### src/rtl/fifo_rd_stream_if.sv
// Read-side bundle between the async FIFO read port, the output stream and
// the local control/status lines of fifo_rd_stream.
interface fifo_rd_stream_if #(
  parameter int DATA = 8,
  parameter int CNTW = 16
);
  logic            empty;
  logic [DATA-1:0] rdata;
  logic            r_en;
  logic            m_valid;
  logic [DATA-1:0] m_data;
  logic            m_ready;
  logic            flush;
  logic [CNTW-1:0] rd_count;

  // master: the stream block itself (drains FIFO, sources the stream)
  modport master (
    input  empty, rdata, m_ready, flush,
    output r_en, m_valid, m_data, rd_count
  );

  // slave: FIFO read port plus downstream consumer
  modport slave (
    output empty, rdata, m_ready, flush,
    input  r_en, m_valid, m_data, rd_count
  );
endinterface

### src/rtl/fifo_rd_stream.sv
// Drains the async FIFO read port in the read clock domain and presents the
// words as a registered valid/ready stream through a 2-entry skid buffer.
// The skid buffer hides the FIFO's 1-cycle read latency, so a word can be
// requested every cycle while the consumer keeps up.
//
//   state (occ) | meaning
//   ------------+-------------------------------------------------
//   OCC_EMPTY   | nothing buffered, m_valid=0
//   OCC_ONE     | entry0 holds the head word, m_valid=1
//   OCC_TWO     | entry0 head, entry1 next word, m_valid=1
module fifo_rd_stream #(
  parameter int DATA = 8,
  parameter int CNTW = 16
) (
  input logic              rclk,
  input logic              rrst,
  fifo_rd_stream_if.master bus
);

  localparam logic [1:0] OCC_EMPTY = 2'd0;
  localparam logic [1:0] OCC_ONE   = 2'd1;
  localparam logic [1:0] OCC_TWO   = 2'd2;

  logic [1:0]      occ;
  logic [1:0]      occ_nxt;
  logic            inflight;
  logic [DATA-1:0] entry0;
  logic [DATA-1:0] entry1;
  logic [DATA-1:0] entry0_nxt;
  logic [DATA-1:0] entry1_nxt;
  logic            valid_q;
  logic [CNTW-1:0] count;

  logic            pop;
  logic            push;
  logic [1:0]      claimed;
  logic            room;
  logic            issue;

  assign pop  = valid_q && bus.m_ready;
  assign push = inflight && ~bus.flush;

  // Slots already spoken for: buffered words plus the one still in flight.
  // occ + inflight never exceeds 2, and pop implies occ >= 1, so no wrap.
  assign claimed = occ + {1'b0, inflight};
  assign room    = (claimed - {1'b0, pop}) < 2'd2;

  // The m_ready -> r_en path is deliberate: freeing a slot this cycle lets a
  // new read go out in the same cycle, which is what sustains 1 word/cycle.
  assign issue = rrst && ~bus.empty && ~bus.flush && room;

  assign bus.r_en     = issue;
  assign bus.m_valid  = valid_q;
  assign bus.m_data   = entry0;
  assign bus.rd_count = count;

  // Skid-buffer next state; flush wins over an arriving word.
  always_comb begin
    occ_nxt    = occ;
    entry0_nxt = entry0;
    entry1_nxt = entry1;
    if (bus.flush) begin
      occ_nxt = OCC_EMPTY;
    end else begin
      case ({push, pop})
        2'b10: begin
          if (occ == OCC_EMPTY) begin
            entry0_nxt = bus.rdata;
            occ_nxt    = OCC_ONE;
          end else begin
            entry1_nxt = bus.rdata;
            occ_nxt    = OCC_TWO;
          end
        end
        2'b01: begin
          entry0_nxt = entry1;
          occ_nxt    = occ - 2'd1;
        end
        2'b11: begin
          if (occ == OCC_ONE) begin
            entry0_nxt = bus.rdata;
          end else begin
            entry0_nxt = entry1;
            entry1_nxt = bus.rdata;
          end
        end
        default: begin
          occ_nxt = occ;
        end
      endcase
    end
  end

  // State registers; m_valid is kept as its own flop so the stream outputs
  // come straight from registers.
  always_ff @(posedge rclk or negedge rrst) begin
    if (!rrst) begin
      occ      <= OCC_EMPTY;
      inflight <= 1'b0;
      entry0   <= '0;
      entry1   <= '0;
      valid_q  <= 1'b0;
      count    <= '0;
    end else begin
      occ      <= occ_nxt;
      inflight <= issue;
      entry0   <= entry0_nxt;
      entry1   <= entry1_nxt;
      valid_q  <= (occ_nxt != OCC_EMPTY);
      if (pop) begin
        count <= count + CNTW'(1);
      end
    end
  end

endmodule

### src/flat_wrapper.sv
// flat-port wrapper written by rule: the top's interface ports become plain ports
module fifo_rd_stream_flat 
#(
  parameter int DATA = 8,
  parameter int CNTW = 16
)
  (rclk, rrst, bus_empty, bus_rdata, bus_m_ready, bus_flush, bus_r_en, bus_m_valid, bus_m_data, bus_rd_count);
  fifo_rd_stream_if #(.DATA(DATA), .CNTW(CNTW)) bus_i ();
  input logic rclk;
  input logic rrst;
  input wire logic [$bits(bus_i.empty)-1:0] bus_empty;
  input wire logic [$bits(bus_i.rdata)-1:0] bus_rdata;
  input wire logic [$bits(bus_i.m_ready)-1:0] bus_m_ready;
  input wire logic [$bits(bus_i.flush)-1:0] bus_flush;
  output wire logic [$bits(bus_i.r_en)-1:0] bus_r_en;
  output wire logic [$bits(bus_i.m_valid)-1:0] bus_m_valid;
  output wire logic [$bits(bus_i.m_data)-1:0] bus_m_data;
  output wire logic [$bits(bus_i.rd_count)-1:0] bus_rd_count;
  assign bus_i.empty = bus_empty;
  assign bus_i.rdata = bus_rdata;
  assign bus_i.m_ready = bus_m_ready;
  assign bus_i.flush = bus_flush;
  assign bus_r_en = bus_i.r_en;
  assign bus_m_valid = bus_i.m_valid;
  assign bus_m_data = bus_i.m_data;
  assign bus_rd_count = bus_i.rd_count;
  fifo_rd_stream #(.DATA(DATA), .CNTW(CNTW)) u_core (.rclk(rclk), .rrst(rrst), .bus(bus_i));
endmodule
### config.mk
export PLATFORM = ihp-sg13g2
export DESIGN_NAME = fifo_rd_stream_flat
export DESIGN_NICKNAME = d
export VERILOG_FILES = /design/src/rtl/fifo_rd_stream_if.sv /design/src/rtl/fifo_rd_stream.sv /design/src/flat_wrapper.sv
export SDC_FILE = /design/constraint.sdc
export NUM_CORES = 1
export LEC_CHECK = 0
export ABC_AREA = 1
export BUFFER_PORTS_ARGS = -buffer_cell sg13g2_buf_2
export CAP_MARGIN = 20
export CORE_ASPECT_RATIO = 1.2
export CORE_MARGIN = 20
export CORE_UTILIZATION = 30
export DETAILED_ROUTE_END_ITERATION = 10
export GPL_TIMING_DRIVEN = 0
export HOLD_SLACK_MARGIN = 0.03
export PLACE_DENSITY = 0.55
export REMOVE_ABC_BUFFERS = 1
export SLEW_MARGIN = 30
export SYNTH_ARGS = -nofsm -noshare
export SYNTH_HDL_FRONTEND = slang
export SYNTH_SLANG_ARGS = --single-unit
### constraint.sdc
create_clock -name rclk -period 2.68 [get_ports rclk]
set_input_delay 0.536 -clock rclk [delete_from_list [all_inputs] [get_ports rclk]]
set_output_delay 0.536 -clock rclk [all_outputs]
set_load 0.01 [all_outputs]
Yosys cells after proc, flatten, opt, wreduce, memory -nomap -nowiden
Index checks and enable logic that the tools add are counted.
{ "classes": {"n_mux": 9, "eq_ne": 7, "bitwise": 2, "reduce_logical": 11, "addsub": 4, "order_cmp": 1} }
{ "ops": {"columns": ["operator", "count"], "rows": [
  ["$mux 8", 4],
  ["$pmux 8 s3", 1],
  ["$add 16x1->16 const B", 1],
  ["$pmux 8 s2", 1],
  ["$logic_and 1x1->1", 5],
  ["$eq 2x1->1 const B", 2],
  ["$eq 2x2->1 const B", 2],
  ["$mux 2", 2],
  ["$ne 2x2->1 const B", 2],
  ["$pmux 2 s2", 1],
  ["$reduce_and 4->1", 1],
  ["$reduce_bool 2->1", 2],
  ["$reduce_and 3->1", 1],
  ["$reduce_bool 3->1", 1],
  ["$add 2x1->2", 1],
  ["$logic_not 2->1", 1],
  ["$lt 2x2->1 const B", 1],
  ["$ne 2x1->1 const B", 1],
  ["$not 1->1", 2],
  ["$sub 2x1->2", 1],
  ["$sub 2x1->2 const B", 1]
]} }
{ "word_totals": {"output_inout_bits": 26, "input_bits": 13, "word_cells": 40, "reg_bits": 36} }

Longest topological paths before layout
{ "depth": {"word_depth": 6, "ltp_mapped": 9, "depth_no_buf": 9} }

Worst setup path after synthesis
OpenSTA, ideal clock, no wires.
{ "synth_timing": {"kind": "input to output", "start": "input port bus_m_ready", "end": "output port bus_r_en", "path_buffers": 0, "required_time_ns": 2.144, "t_arrival_ns": 0.985, "path_stages": 5, "setup_slack_ns": 1.159, "path_cell_list": "nand2_2 a21oi_1 a21oi_1 xnor2_1 and3_1"} }
{ "synth_between": {"elab_chain_cells": 4} }
{ "synth_rtl": {"columns": ["item", "line_no", "rtl"], "rows": [
  ["start, declared", "flat_wrapper.sv:13", "input wire logic [$bits(bus_i.m_ready)-1:0] bus_m_ready;"],
  ["$logic_and 1x1->1", "fifo_rd_stream.sv:40", "assign pop = valid_q && bus.m_ready;"],
  ["$sub 2x1->2", "fifo_rd_stream.sv:46", "assign room = (claimed - {1'b0, pop}) < 2'd2;"],
  ["$lt 2x2->1", "fifo_rd_stream.sv:46", null],
  ["$logic_and 1x1->1", "fifo_rd_stream.sv:50", "assign issue = rrst && ~bus.empty && ~bus.flush && room;"],
  ["end, declared", "flat_wrapper.sv:15", "output wire logic [$bits(bus_i.r_en)-1:0] bus_r_en;"]
]} }
Every way passes these cells.

Final worst setup path
{ "layout_timing": {"start": "input port rrst", "end": "output port bus_r_en"} }
{ "layout_between": {"elab_chain_cells": 3} }
{ "layout_rtl": {"columns": ["item", "line_no", "rtl"], "rows": [
  ["start, declared", "flat_wrapper.sv:10", "input logic rrst;"],
  ["$logic_and 1x1->1 (3 in series)", "fifo_rd_stream.sv:50", null]
]} }
Every way passes these cells.

==> out/metrics.cfg <==
[floorplan]
ios=39
start_util_pct=32.0
chipWidth_um=130
rows=27
nWellTaps=0
fp.dieArea_um2=19300
core_um2=9160
die-height_um=148

[synthesis]
synth_common_cells=dfrbpq_1 (36), nor2_1 (20), o21ai_1 (20)
seq_area_frac_synth_pct=60.1
syn_area_per_cell_um2=18.5
ys_types=19
synth_area_leaders=dfrbpq_1 (60%), o21ai_1 (6.2%), mux2_1 (4.9%), nor2_1 (4.9%), xnor2_1 (4.9%)
yosysWarningCount=1
synth.top_cell.area_share_pct=60.1
yosys_register_bits=36
yosys.area.top_type=dfrbpq_1
synth_most_common_cell=dfrbpq_1
ys.flop_type=dfrbpq_1
netlist_instances=159
netlist_area_um2=2940

[clock_tree]
cts_tree=done
cts_resized=0
numCtsBuffers=9
clk_latency_ns=0.22
cts_buffer_depth=2
htree_levels=3
clk_root_buffer_cell=buf_4
path_clk_slew_ns=0.04
hold_buffers=0
cts_sinks=36
cts_setup_buffers=0

[sta]
hold_viol=0
slew_headroom_pct=77.2
post-route-period-util_pct=76.4
setup_violations=0
layout_setup_ws_ns=0.633
slew_viol_final=0
min_period_ns=2.05
fanout_violations=0
fmax_mhz=488
finalSetupTns_ns=0
worstMarginPinSlew_ns=0.571
rsz0062_at_grt=no
skew_ns=0.00359

[placement]
place_congestion=0.511
detailed_place_hpwl_mm=4.06
port_buffers=38
dp_slack_ns=0.591

[global_route]
antenna_found_initial=0
grt_pass1_wl_mm=8.18
grt_max_degree=9
grt_overflow=0
grt_pass1_vias=1318
grt_usage_pct=4.03

[finish]
diodes=0
drive_gt1_share_pct=24.8
nets=229
area_delta_synth_final_pct=18.9

[hold_path]
holdPathStages=2
hold_path.class=reg2reg
hold_path_end=u_core.bus.m_data[6]
holdCritStartpoint=u_core.bus.m_data[6]

[worst_setup_path]
r2r_cells=6
r2r_start=u_core.bus.m_valid
cp.required_ns=2.14
r2r_end=u_core.entry1[1]
cp.arrival_ns=1.51
end_kind=primary output
crit_type=in2out
crit_path_max_fanout=8
cp-start-kind=input port
r2r_slack_ns=1.13

[drt]
viasPerCell=5.31
wl_metal4_um=11
drt-metal2-wl_mm=2.72
drc=0
vias=1157
metal3_length_mm=2.51
highest_layer=Metal4
wl_mm=5.24
ant_nets=0
drt_iter0_drc=30
firstDrtPassIters=4
drt-wirelength-per-cell_um=24.0

[flow_run]
maxCapViolations=0

[power]
p_leak_nw=367
pwr_density_cell_nw_per_um2=420
ir_drop_v=0.00340

[outcome]
outcome=complete, no violations

[critical path, cell delays in order]
cell	delay [ns]
buf_2	0.05
buf_1	0.14
buf_1	0.25
buf_1	0.26
and3_1	0.19
buf_2	0.09
[worst max-delay path by stage]
stage           startpoint          endpoint
6_report              rrst          bus_r_en
5_1_grt               rrst          bus_r_en
4_1_cts               rrst          bus_r_en
3_5_place_dp          rrst          bus_r_en
3_3_place_gp   bus_m_ready  u_core.entry1[3]
2_1_floorplan  bus_m_ready          bus_r_en
[per-layer routing]
metal | vias to the layer above | GRT usage (%)
Metal4 | 0 | 0
Metal5 | - | 0
Metal3 | 2 | 6.82
Metal1 | 669 | -
Metal2 | 486 | 9.67
[per-stage QoR]
| step | utilization (%) | hold slack [ns] | area (um2) | total power [mW] | instances |
|---|---|---|---|---|---|
| floorplan | - | 0.285 | 2920 | 1.10 | 157 |
| global placement | 35.7 | 0.271 | 3270 | 1.22 | 195 |
| detailed placement | 36.4 | 0.275 | 3340 | 1.23 | 205 |
| CTS | 38.1 | 0.293 | 3490 | 1.49 | 218 |
| global route | 38.1 | 0.306 | 3490 | 1.54 | 218 |
| finish | 38.1 | 0.288 | 3490 | 1.47 | 218 |
[area by class of cell]
class,count,area [um2]
timing repair buffer,48,417
clock buffer,9,131
multi-input combinational,103,1060
clock inverter,4,21.8
inverter,18,102
sequential,36,1760
fill,590,5670
[cells by family (layout without fill, tap and decap cells)]
family / Yosys count / count (layout) / synth area share, %
mux: 8 / 8 / 4.94
simple gates: 53 / 53 / 15.8
flops: 36 / 36 / 60.1
buf+inv: 20 / 79 / 3.96
compound gates: 30 / 30 / 9.27
xor+xnor: 12 / 12 / 5.93
[flip-flops by register name (all words and copies together) (netlist names)]
register / cells
u_core.bus.rd_count: 16
u_core.occ: 2
u_core.entry1: 8
u_core.bus.m_data: 8
u_core.inflight: 1
u_core.bus.m_valid: 1
[cell usage in the layout, fill, tap and decap left out]
| master | instances |
|---|---|
| buf_1 | 10 |
| nor3_2 | 3 |
| nor2_1 | 20 |
| buf_2 | 38 |
| nand2_2 | 2 |
| xnor2_1 | 10 |
| xor2_1 | 2 |
| nand2_1 | 8 |
| nand3_1 | 4 |
| nand2b_1 | 8 |
| inv_1 | 20 |
| and3_1 | 1 |
| dfrbpq_1 | 36 |
| buf_4 | 9 |
| mux2_1 | 8 |
| nor2b_1 | 2 |
| o21ai_1 | 20 |
| inv_2 | 2 |
| nor3_1 | 2 |
| nand4_1 | 3 |
| a21oi_1 | 10 |
[power breakdown]
part	total (mW)	switching, mW	internal (mW)
Combinational	0.247	0.128	0.120
Clock	0.251	0.123	0.127
Sequential	0.968	0.0550	0.913
Total	1.47	0.306	1.16
(Power assumes the default switching activity.)
